## config.mk

```make
export PLATFORM = ihp-sg13g2
export DESIGN_NAME = ts_packet_arbiter
export DESIGN_NICKNAME = d
export VERILOG_FILES = /design/src/rtl/ts_packet_arbiter.sv
export SDC_FILE = /design/constraint.sdc
export NUM_CORES = 1
export LEC_CHECK = 0
export ABC_AREA = 1
export BUFFER_PORTS_ARGS = -buffer_cell sg13g2_buf_2
export CAP_MARGIN = 20
export CORE_ASPECT_RATIO = 0.7
export CORE_MARGIN = 20
export CORE_UTILIZATION = 54
export DETAILED_ROUTE_END_ITERATION = 8
export PLACE_DENSITY = 0.86
export SYNTH_ARGS = -nofsm -noshare
export SYNTH_HDL_FRONTEND = slang
export SYNTH_SLANG_ARGS = --single-unit
```

## constraint.sdc

```tcl
create_clock -name i_clk_in -period 1.7 [get_ports i_clk_in]
set_input_delay 0 -clock i_clk_in [delete_from_list [all_inputs] [get_ports i_clk_in]]
set_output_delay 0 -clock i_clk_in [all_outputs]
set_load 0.005 [all_outputs]
```

## src/rtl/ts_packet_arbiter.sv

```systemverilog
// Two-source MPEG-TS packet arbiter with null-packet insertion.
// Owns the output byte stream packet-by-packet; fills idle slots with null packets.
module ts_packet_arbiter #(
  parameter int          PKT_LEN  = 188,
  parameter logic [12:0] NULL_PID = 13'h1FFF
) (
  input  logic        i_clk_in,
  input  logic        i_rst,
  input  logic        i_slot,
  input  logic [7:0]  i_a_data,
  input  logic        i_a_valid,
  input  logic        i_a_psync,
  output logic        o_a_ready,
  input  logic [7:0]  i_b_data,
  input  logic        i_b_valid,
  input  logic        i_b_psync,
  output logic        o_b_ready,
  output logic [7:0]  o_data,
  output logic        o_dvalid,
  output logic        o_psync,
  output logic [1:0]  o_grant,
  output logic        o_err,
  output logic [15:0] o_null_cnt
);

  // state | meaning
  // ARB   | waiting for a packet start from A or B, else start a null packet
  // XFER_A| forwarding a packet from source A
  // XFER_B| forwarding a packet from source B
  // NULL  | emitting an inserted null packet
  localparam logic [1:0] S_ARB    = 2'b00;
  localparam logic [1:0] S_XFER_A = 2'b01;
  localparam logic [1:0] S_XFER_B = 2'b10;
  localparam logic [1:0] S_NULL   = 2'b11;

  localparam logic [7:0] LAST_BYTE = 8'(PKT_LEN - 1);

  logic [1:0]  r_state;
  logic [7:0]  r_bcnt;
  logic        r_last_b;
  logic [7:0]  r_data;
  logic        r_dvalid;
  logic        r_psync;
  logic        r_err;
  logic [15:0] r_null_cnt;

  logic        w_req_a;
  logic        w_req_b;
  logic        w_pick_a;
  logic        w_pick_b;
  logic        w_flush_a;
  logic        w_flush_b;
  logic        w_emit;
  logic [7:0]  w_emit_data;
  logic        w_emit_psync;
  logic        w_err;
  logic        w_null_start;
  logic [1:0]  w_next_state;
  logic [7:0]  w_next_bcnt;
  logic [7:0]  w_null_byte;
  logic        w_last;

  assign w_req_a  = i_a_valid & i_a_psync;
  assign w_req_b  = i_b_valid & i_b_psync;
  // on a tie the source not granted last wins
  assign w_pick_b = w_req_b & (~w_req_a | ~r_last_b);
  assign w_pick_a = w_req_a & ~w_pick_b;
  // with nobody requesting, mid-packet garbage is drained one byte per slot
  assign w_flush_a = ~w_req_a & ~w_req_b & i_a_valid;
  assign w_flush_b = ~w_req_a & ~w_req_b & i_b_valid & ~i_a_valid;
  assign w_last    = (r_bcnt == LAST_BYTE);

  always_comb begin
    unique case (r_bcnt)
      8'd1:    w_null_byte = {3'b000, NULL_PID[12:8]};
      8'd2:    w_null_byte = NULL_PID[7:0];
      8'd3:    w_null_byte = 8'h10;
      default: w_null_byte = 8'hFF;
    endcase
  end

  always_comb begin
    o_a_ready    = 1'b0;
    o_b_ready    = 1'b0;
    w_emit       = 1'b0;
    w_emit_data  = 8'h00;
    w_emit_psync = 1'b0;
    w_err        = 1'b0;
    w_null_start = 1'b0;
    w_next_state = r_state;
    w_next_bcnt  = r_bcnt;
    if (i_slot) begin
      case (r_state)
        S_ARB: begin
          w_emit       = 1'b1;
          w_emit_psync = 1'b1;
          w_next_bcnt  = 8'd1;
          if (w_pick_a) begin
            o_a_ready    = 1'b1;
            w_emit_data  = i_a_data;
            w_next_state = S_XFER_A;
          end else if (w_pick_b) begin
            o_b_ready    = 1'b1;
            w_emit_data  = i_b_data;
            w_next_state = S_XFER_B;
          end else begin
            o_a_ready    = w_flush_a;
            o_b_ready    = w_flush_b;
            w_emit_data  = 8'h47;
            w_null_start = 1'b1;
            w_next_state = S_NULL;
          end
        end
        S_XFER_A: begin
          o_a_ready = 1'b1;
          if (i_a_valid) begin
            w_emit      = 1'b1;
            w_emit_data = i_a_data;
            w_err       = i_a_psync;
          end
        end
        S_XFER_B: begin
          o_b_ready = 1'b1;
          if (i_b_valid) begin
            w_emit      = 1'b1;
            w_emit_data = i_b_data;
            w_err       = i_b_psync;
          end
        end
        default: begin
          w_emit      = 1'b1;
          w_emit_data = w_null_byte;
        end
      endcase
      if (r_state != S_ARB && w_emit) begin
        if (w_last) begin
          w_next_state = S_ARB;
          w_next_bcnt  = 8'd0;
        end else begin
          w_next_bcnt  = r_bcnt + 8'd1;
        end
      end
    end
  end

  always_ff @(posedge i_clk_in) begin
    if (i_rst) begin
      r_state    <= S_ARB;
      r_bcnt     <= 8'd0;
      r_last_b   <= 1'b1;
      r_data     <= 8'h00;
      r_dvalid   <= 1'b0;
      r_psync    <= 1'b0;
      r_err      <= 1'b0;
      r_null_cnt <= 16'd0;
    end else begin
      r_state  <= w_next_state;
      r_bcnt   <= w_next_bcnt;
      r_dvalid <= w_emit;
      r_psync  <= w_emit_psync;
      r_err    <= w_err;
      if (w_emit)
        r_data <= w_emit_data;
      if (w_null_start)
        r_null_cnt <= r_null_cnt + 16'd1;
      if (i_slot && r_state == S_ARB && (w_pick_a || w_pick_b))
        r_last_b <= w_pick_b;
    end
  end

  assign o_data     = r_data;
  assign o_dvalid   = r_dvalid;
  assign o_psync    = r_psync;
  assign o_grant    = r_state;
  assign o_err      = r_err;
  assign o_null_cnt = r_null_cnt;

endmodule

```

==> run summary, run 1 <==
Fin crit share: 93.2%
Top post-synthesis cells by area: dfrbpq_1, nor2_1, a21oi_1
P_leak: 0.127 uW
IO Pins: 54
Fillers: 288
H-tree depth: 3
NetSw: 335 uW
Cell area power density: 404 nW/um^2
CP arrival: 1670 ps
Clock Root Buffer: buf_4
Number of library cell types mapped by synthesis: 22
Detailed Place HPWL: 5830 um
Initial Util: 57.4%
Synth Register Bits: 38
Clk buf depth: 2
CP peak stage delay: 380 ps
Fraction of layout cells with a size suffix above 1: 19.2%
Clk_skew: 5.45 ps
Pre-antenna DRT Iters: 4
Syn avg cell area: 14.5 sq um
Detail Route Antenna Nets: 0
Initial antenna violation count: 0
Total die area: 14800 sq um
Switching Share: 18.1%
Number of max-cap violations: 0
Crit path cell chain: dlygate4sd3_1 -> buf_2 -> nand2_1 -> nand2_1 -> nor2_2 -> nand4_1 -> nor3_2 -> nand4_1 -> nor2_1 -> and2_1 -> nor2_1 -> nor3_1
Main synth FF type: dfrbpq_1
Final WL: 7500 um
Final hold slack: 15.8 ps
Hold WC Path Type: in -> reg
CTS tree: built
Max Slew Vio Count: 0
Mapped Cells: 246
Worst-margin pin slew: 271 ps
TNS Setup: 0 ps
Post-route setup slack: 115 ps
Final core utilization: 73.5%
Crit path launch type: primary input
Most common cell after layout, fill and taps aside: buf_2
Vias/cell: 5.47
Slew headroom: 89.2%
Slowest cell on crit path: dlygate4sd3_1
Nets: 383
Fmax: 631 MHz
FP Rows: 17
Chip width: 137 um
Status: finished, final reports clean
Input/output buffers: 53
DIE HEIGHT: 108 um
Sequential area share after synthesis: 52.1%
Clock transition at path regs: 40 ps
Clock sinks: 38
Logic pwr share: 10.1%
Clock Power Share: 21.6%
Power Internal: 1520 uW
Area leader, netlist: dfrbpq_1
Setup Crit Path Kind: in -> reg
Yosys warning count: 1
Mapped Area: 3570 sq um
Fin crit period: 1590 ps
Diode count: 0
Global Route Usage Sum: 7.01%
Reg power frac: 68.3%
# setup viols final: 0
FF/Latch Area: 1870 sq um
Largest net degree at the start of global routing: 9
Core ar.: 6230 sq um
Routed WL per cell: 20.8 um
GRT overflow: 0
Maximum vdd drop: 0.00195 V
Drt drc: 0
P&R area growth vs syn: 28.2%
Most frequent cells in the layout: buf_2, inv_1, tiehi
Req. time, crit path: 1790 ps
Hold Fails Final Rpt: 0
Pins over their fanout limit: 0
Vias in the first global route: 1928
Skew-Pair Late Insertion Delay: 220 ps
Pre-CTS setup slack: 103 ps
Initial drt markers: 114
Yosys top cell area share: 52.1%
Multi-input gate area: 1450 sq um
RD Place Congestion: 0.563
Total CTS buffers: 9
CP max FO: 4
First-pass GRT wire length: 11700 um
TAP cells: 0
Crit. End Element: flip-flop
Via count: 1968
## flip-flops by register name, summed over array words and instances, names as in the netlist
signal and count:
o_data 8, o_dvalid 1, o_err 1, o_grant 2, o_null_cnt 16, o_psync 1
r_bcnt 8, r_last_b 1
## power by group through the flow
stage / Combinational [uW] / Clock (uW) / Sequential [uW]
2_1_floorplan: 100 / 0 / 1280
3_3_place_gp: 174 / 0 / 1280
3_5_place_dp: 178 / 0 / 1280
4_1_cts: 183 / 410 / 1260
5_1_grt: 211 / 445 / 1270
6_report: 186 / 401 / 1270
## synthesized netlist by cell type (4+ instances only)
cell type   n
a21oi_1    27
a221oi_1    8
a22oi_1     7
buf_1       4
dfrbpq_1   38
inv_1      42
nand2_1    23
nand3_1     4
nor2_1     35
nor2b_1     4
nor3_1     20
o21ai_1    18
## metrics by stage
step                area, sq um  power [uW]  cells
finish                     4580        1850    360
detailed placement         4360        1460    341
floorplan                  3840        1380    283
global route               4580        1920    360
global placement           4360        1450    341
CTS                        4530        1860    354
## what timing repair did
action / in CTS / in global routing
endpoints found under the setup margin: 0 / 3
hold buffers: 2 / 0
gates resized for setup: 0 / 2
setup buffers: 0 / 6
endpoints found under the hold margin: 3 / 0
## final cells by class
cell class | count | share of cell area (%)
flip-flops and latches | 38 | 40.7
multi-input cells | 161 | 31.6
repair buffers | 70 | 13.6
tie cells | 38 | 6.02
inverters | 42 | 4.99
clock buffers | 9 | 2.85
clock inverters | 2 | 0.238
## layer usage
| metal | GRT usage, % | vias to the layer above | wire length (um) |
|---|---|---|---|
| Metal5 | 0 | - | 28 |
| Metal4 | 0 | 3 | 247 |
| Metal3 | 11.7 | 60 | 3370 |
| Metal2 | 17.0 | 858 | 3860 |
| Metal1 | - | 1047 | - |
## worst max-delay path, delay by kind of cell
family / cells / cell delay (ps)
simple gates: 10 / 1200
buf+inv: 2 / 470
## final timing paths
kind / startpoint / end / slack, ps / cells after the start
worst max register to register: o_grant[1]$_SDFFE_PP0P_ / o_null_cnt[13]$_SDFFE_PP0P_ / 130 / 10
worst min-delay path: i_b_data[2] / o_data[2]$_SDFFE_PP0P_ / 20 / 3
worst min register to register: o_null_cnt[1]$_SDFFE_PP0P_ / o_null_cnt[1]$_SDFFE_PP0P_ / 320 / 2
worst max-delay path: i_b_psync / o_null_cnt[13]$_SDFFE_PP0P_ / 110 / 12
## logic make-up (layout without fill, tap and decap cells)
kind of cell    count (synthesis)  in the layout  synth area share [%]
compound gates                 61             61                  17.2
buf+inv                        46            123                  7.21
flops                          38             38                  52.1
other cells                     1             38                 0.203
simple gates                  100            100                  23.4
Power figures use the tool's default switching activity.
==> run 2: changes to the inputs <==
Settings changed: CORE_UTILIZATION 54 to 30, PLACE_DENSITY 0.86 to 0.54.
==> run 2 against run 1 <==
Net effect: critical path depth is the same; wire length grew 1.1%; design area grew 0.91%; combinational power is essentially flat; clock-buffer cell count is the same; setup slack gained 17 ps; first-iteration DRC count shrank 51%; largest cell class unchanged.
==> run summary, run 2 (synthesized netlist as in run 1, its figures left out) <==
IO Pins: 54
GR Util Metal4: 0%
Routed WL per cell: 20.9 um
Initial drt markers: 56
Fin crit share: 92.3%
TAP cells: 0
Nets: 386
# setup viols final: 0
Via count: 1849
Maximum vdd drop: 0.00477 V
Largest net degree at the start of global routing: 9
Pre-antenna DRT Iters: 4
Clock sinks: 38
Detail Route Metal4 WL: 7 um
Vias in the first global route: 1960
DIE HEIGHT: 131 um
Number of max-cap violations: 0
Global Route Metal3 Usage: 8.80%
Core ar.: 11300 sq um
Skew-Pair Late Insertion Delay: 230 ps
Initial Util: 31.6%
CP max FO: 4
Hold path depth: 3
Detail Route Antenna Nets: 0
RD Place Congestion: 0.490
Fin crit period: 1570 ps
Most frequent cells in the layout: buf_2, inv_1, tiehi
Fmax: 638 MHz
Max reg flops: 16
Cell area power density: 401 nW/um^2
Worst reg2reg path depth: 10
Final instance area: 4620 sq um
Drt drc: 0
Final WL: 7590 um
Crit path launch type: primary input
H-tree depth: 3
P&R area growth vs syn: 29.3%
First-pass GRT wire length: 11800 um
Clk_skew: 9.45 ps
Global route hottest layer: Metal2
Clock Root Buffer: buf_4
GR Layer Usage Metal2: 10.1%
Hold Fails Final Rpt: 0
FP Rows: 23
Pins over their fanout limit: 0
Slew headroom: 87.2%
Clk buf depth: 2
Hold WC Path Type: in -> reg
Worst-margin pin slew: 322 ps
Req. time, crit path: 1800 ps
P_leak: 0.428 uW
Fraction of layout cells with a size suffix above 1: 19.6%
Total die area: 22400 sq um
Total CTS buffers: 9
Input/output buffers: 53
Fillers: 754
Status: finished, final reports clean
Routed wl Metal3: 3930 um
Max Slew Vio Count: 0
Crit. End Element: flip-flop
Most common cell after layout, fill and taps aside: buf_2
Clock transition at path regs: 40 ps
Initial antenna violation count: 0
Final hold slack: 15.3 ps
Setup Crit Path Kind: in -> reg
CP arrival: 1670 ps
Metal2 WL: 3650 um
Detailed Place HPWL: 6120 um
Diode count: 0
CTS tree: built
Post-Place Cell Area: 4350 sq um
Chip width: 170 um
TNS Setup: 0 ps
Global Route Usage Sum: 4.71%
GRT overflow: 0
Vias/cell: 5.09
## run 2: path summary, 6_finish.rpt
kind,slack [ps],to,start
setup / recovery,130,o_null_cnt[14]$_SDFFE_PP0P_,i_b_psync
hold / removal,20,o_data[5]$_SDFFE_PP0P_,i_a_data[5]
hold reg to reg,310,o_data[3]$_SDFFE_PP0P_,o_data[3]$_SDFFE_PP0P_
setup reg to reg,160,o_null_cnt[14]$_SDFFE_PP0P_,o_grant[0]$_SDFFE_PP0P_
## run 2: through the flow
step	utilization (%)	total power [uW]	cells	setup WS [ps]
6_report	40.9	1860	363	132
3_5_place_dp	38.5	1460	340	117
3_3_place_gp	38.5	1460	340	162
5_1_grt	40.9	1940	363	-2.21
2_1_floorplan	-	1380	283	223
4_1_cts	40.2	1870	354	89.1
## run 2: worst max-delay path, cell delays in order
cell	delay [ps]
dlygate4sd3_1	360
buf_2	90
nand2_1	50
nand2_1	90
nor2_2	110
nand4_1	170
nor3_2	170
nand4_1	230
nor3_2	190
buf_1	110
o21ai_1	50
nor2b_1	50
## run 2: area by class of cell
cell class              count  area, sq um  area share [%]
clock buffers               9          131            2.83
tie cells                  38          276            5.97
flip-flops and latches     38         1870            40.3
multi-input cells         161         1460            31.6
clock inverters             2         10.9           0.235
inverters                  42          229            4.95
repair buffers             73          653            14.1
## run 2: power by group
| group | switching (uW) | total, uW | internal (uW) |
|---|---|---|---|
| Sequential | 14.8 | 1260 | 1250 |
| Clock | 206 | 404 | 197 |
| Combinational | 114 | 188 | 74.3 |
## run 2: routing by layer
metal | vias to the layer above | share of wire, %
Metal3 | 4 | 52
Metal5 | - | 0
Metal4 | 0 | 0.092
Metal1 | 1055 | -
Metal2 | 790 | 48
## run 2: repair_timing
action                     4_1_cts  5_1_grt
hold endpoints to repair         5        0
setup endpoints to repair        0        4
setup buffers                    0        9
hold buffers                     3        0
gates resized for setup          0        4
==> run 3: changes to the inputs <==
Settings changed: ABC_AREA 1 to default, PLACE_DENSITY 0.54 to 0.53.
==> run 3 against run 2 <==
Net effect: clock power is 3% higher; combinational power rose by 12%; first-iteration DRC count rose by 100%; critical endpoint is now o_data[7]$_SDFFE_PP0P_; non-clock buffer count stayed put; critical path depth down 6; design area is 5.5% higher; register-to-register slack better by 30 ps; largest cell class unchanged; clock-buffer cell count did not move; cell count decreased by 1.1%.
==> run summary, run 3 <==
Power Internal: 1530 uW
Clk_skew: 4.58 ps
Hold Startpoint: i_a_data[5]
CP arrival: 1620 ps
RR Endpoint: o_data[7]$_SDFFE_PP0P_
Vias in the first global route: 2045
FF/Latch Area: 1860 sq um
Routed WL per cell: 23.4 um
Most common cell after layout, fill and taps aside: buf_2
Initial antenna violation count: 0
Clock Root Buffer: buf_4
Total CTS buffers: 9
Vias/cell: 5.40
Syn avg cell area: 15.6 sq um
Initial drt markers: 114
Synth Register Bits: 38
NetSw: 355 uW
Reg power frac: 66.9%
Post-Place Cell Area: 4580 sq um
Skew-Pair Late Insertion Delay: 230 ps
IO Pins: 54
Hold path depth: 3
Final Non-Filler Cells: 359
Mapped Cells: 247
P&R area growth vs syn: 26.3%
Logic pwr share: 11.2%
Sequential area share after synthesis: 48.2%
Crit. End Element: flip-flop
Global Route Usage Sum: 5.05%
Clk buf depth: 2
CP max FO: 8
Pre-antenna DRT Iters: 4
Number of max-cap violations: 0
Inst Count DP: 339
Fin crit period: 1510 ps
Chip width: 176 um
RSZ-0062 raised after global routing: false
Fin crit share: 88.9%
DIE HEIGHT: 135 um
Total die area: 23700 sq um
Status: finished, final reports clean
Yosys warning count: 1
Nets: 382
CTS tree: built
Setup Crit Path Kind: reg -> reg
RD Place Congestion: 0.492
Fillers: 823
Switching Share: 18.8%
Maximum vdd drop: 0.00227 V
Final hold slack: 18.2 ps
Input/output buffers: 53
Via count: 1939
Hold WC Path Type: in -> reg
Worst R2R Setup Slack: 190 ps
Largest net degree at the start of global routing: 9
TNS Setup: 0 ps
Hold Path End: o_data[5]$_SDFFE_PP0P_
Detail Route Antenna Nets: 0
Top post-synthesis cells by area: dfrbpq_1, nor2_1, a21oi_1
GRT overflow: 0
Final instance area: 4880 sq um
Clock sinks: 38
Clock transition at path regs: 40 ps
Clock Power Share: 22.0%
Worst-margin pin slew: 322 ps
Initial Util: 31.4%
Drt drc: 0
Area leader, netlist: dfrbpq_1
Fmax: 662 MHz
Slew headroom: 87.2%
Most frequent cells in the layout: buf_2, dfrbpq_1, tiehi
Postcts setup bufs: 0
Detail Route Metal4 WL: 82 um
H-tree depth: 3
Number of library cell types mapped by synthesis: 29
Max Slew Vio Count: 0
Metal2 WL: 4250 um
Main synth FF type: dfrbpq_1
Post-synth top cells: dfrbpq_1, nor2_1, a21oi_1
Req. time, crit path: 1810 ps
Max reg flops: 16
Hold Fails Final Rpt: 0
Core ar.: 12300 sq um
# setup viols final: 0
Detailed Place HPWL: 6690 um
Worst reg2reg path depth: 6
Diode count: 0
First-pass GRT wire length: 13200 um
Yosys top cell area share: 48.2%
Pins over their fanout limit: 0
Reg2reg start: o_grant[1]$_SDFFE_PP0P_
Routed wl Metal3: 4080 um
Cell area power density: 387 nW/um^2
Most numerous cell in the Yosys netlist: dfrbpq_1
Multi-input gate area: 1800 sq um
Mapped Area: 3860 sq um
Crit path launch type: flip-flop
FP Rows: 24
P_leak: 0.474 uW
TAP cells: 0
Highest routed layer: Metal5
Fraction of layout cells with a size suffix above 1: 18.4%
Final WL: 8410 um
[run 3: cell types whose count changed in the layout (fill, tap and decap cells not counted), sizes merged, moves of 4 or more]
cell	before	now
nor2b	4	10
nand3	4	18
nor2	37	30
xor2	0	10
buf	79	73
and2	1	11
inv	44	18
xnor2	0	8
a221oi	8	3
nand2b	2	6
nand4	3	10
nand2	24	11
nor3	22	8
dlygate4sd3	3	9
[run 3: metrics by stage]
step / total power (uW) / util, % / worst slack, ps
3_3_place_gp: 1470 / 37.3 / 422
4_1_cts: 1910 / 39.7 / 96.2
5_1_grt: 1970 / 39.7 / 59.6
6_report: 1890 / 39.7 / 189
3_5_place_dp: 1470 / 37.3 / 389
2_1_floorplan: 1390 / - / 552
[run 3: how the worst max path moves through the flow]
stage | endpoint | startpoint | depth (start not counted)
after global placement | o_null_cnt[15]$_SDFFE_PP0P_ | o_null_cnt[1]$_SDFFE_PP0P_ | 5
after detailed placement | o_null_cnt[15]$_SDFFE_PP0P_ | o_null_cnt[1]$_SDFFE_PP0P_ | 5
after floorplan | o_null_cnt[15]$_SDFFE_PP0P_ | o_grant[1]$_SDFFE_PP0P_ | 6
after CTS | o_data[7]$_SDFFE_PP0P_ | o_grant[1]$_SDFFE_PP0P_ | 6
after global routing | o_data[7]$_SDFFE_PP0P_ | o_grant[0]$_SDFFE_PP0P_ | 7
final | o_data[7]$_SDFFE_PP0P_ | o_grant[1]$_SDFFE_PP0P_ | 6
[run 3: final cells by class]
| type | instances | area share (%) |
|---|---|---|
| multi-input cells | 183 | 36.9 |
| repair buffers | 73 | 14.5 |
| inverters | 16 | 1.82 |
| flip-flops and latches | 38 | 38.2 |
| tie cells | 38 | 5.66 |
| clock buffers | 9 | 2.68 |
| clock inverters | 2 | 0.223 |
[run 3: cell families after synthesis]
logic type	synth area share, %
other cells	0.188
mux	1.41
flops	48.2
buf+inv	5.08
xor+xnor	6.77
simple gates	25.3
compound gates	13.0
[run 3: what timing repair did]
action,in CTS,in global routing
gates resized for setup,0,1
hold buffers,9,0
endpoints found under the setup margin,0,2
endpoints found under the hold margin,6,0
[run 3: critical path, cell delays in order, from the launching register on]
cell and delay [ps]:
dfrbpq_1 230, buf_1 200, a21oi_1 70, nor3_1 260
a22oi_1 140, dlygate4sd3_1 410, a21oi_1 80
[run 3: routing by layer]
layer,up-vias,GRT usage [%]
Metal1,1065,-
Metal5,-,0
Metal3,25,8.71
Metal2,847,11.9
Metal4,2,0
[run 3: power groups by stage]
stage	Sequential (uW)	Combinational, uW	Clock, uW
after global routing	1260	239	470
final	1260	211	415
after detailed placement	1280	195	0
after CTS	1260	212	432
after global placement	1280	193	0
after floorplan	1270	115	0
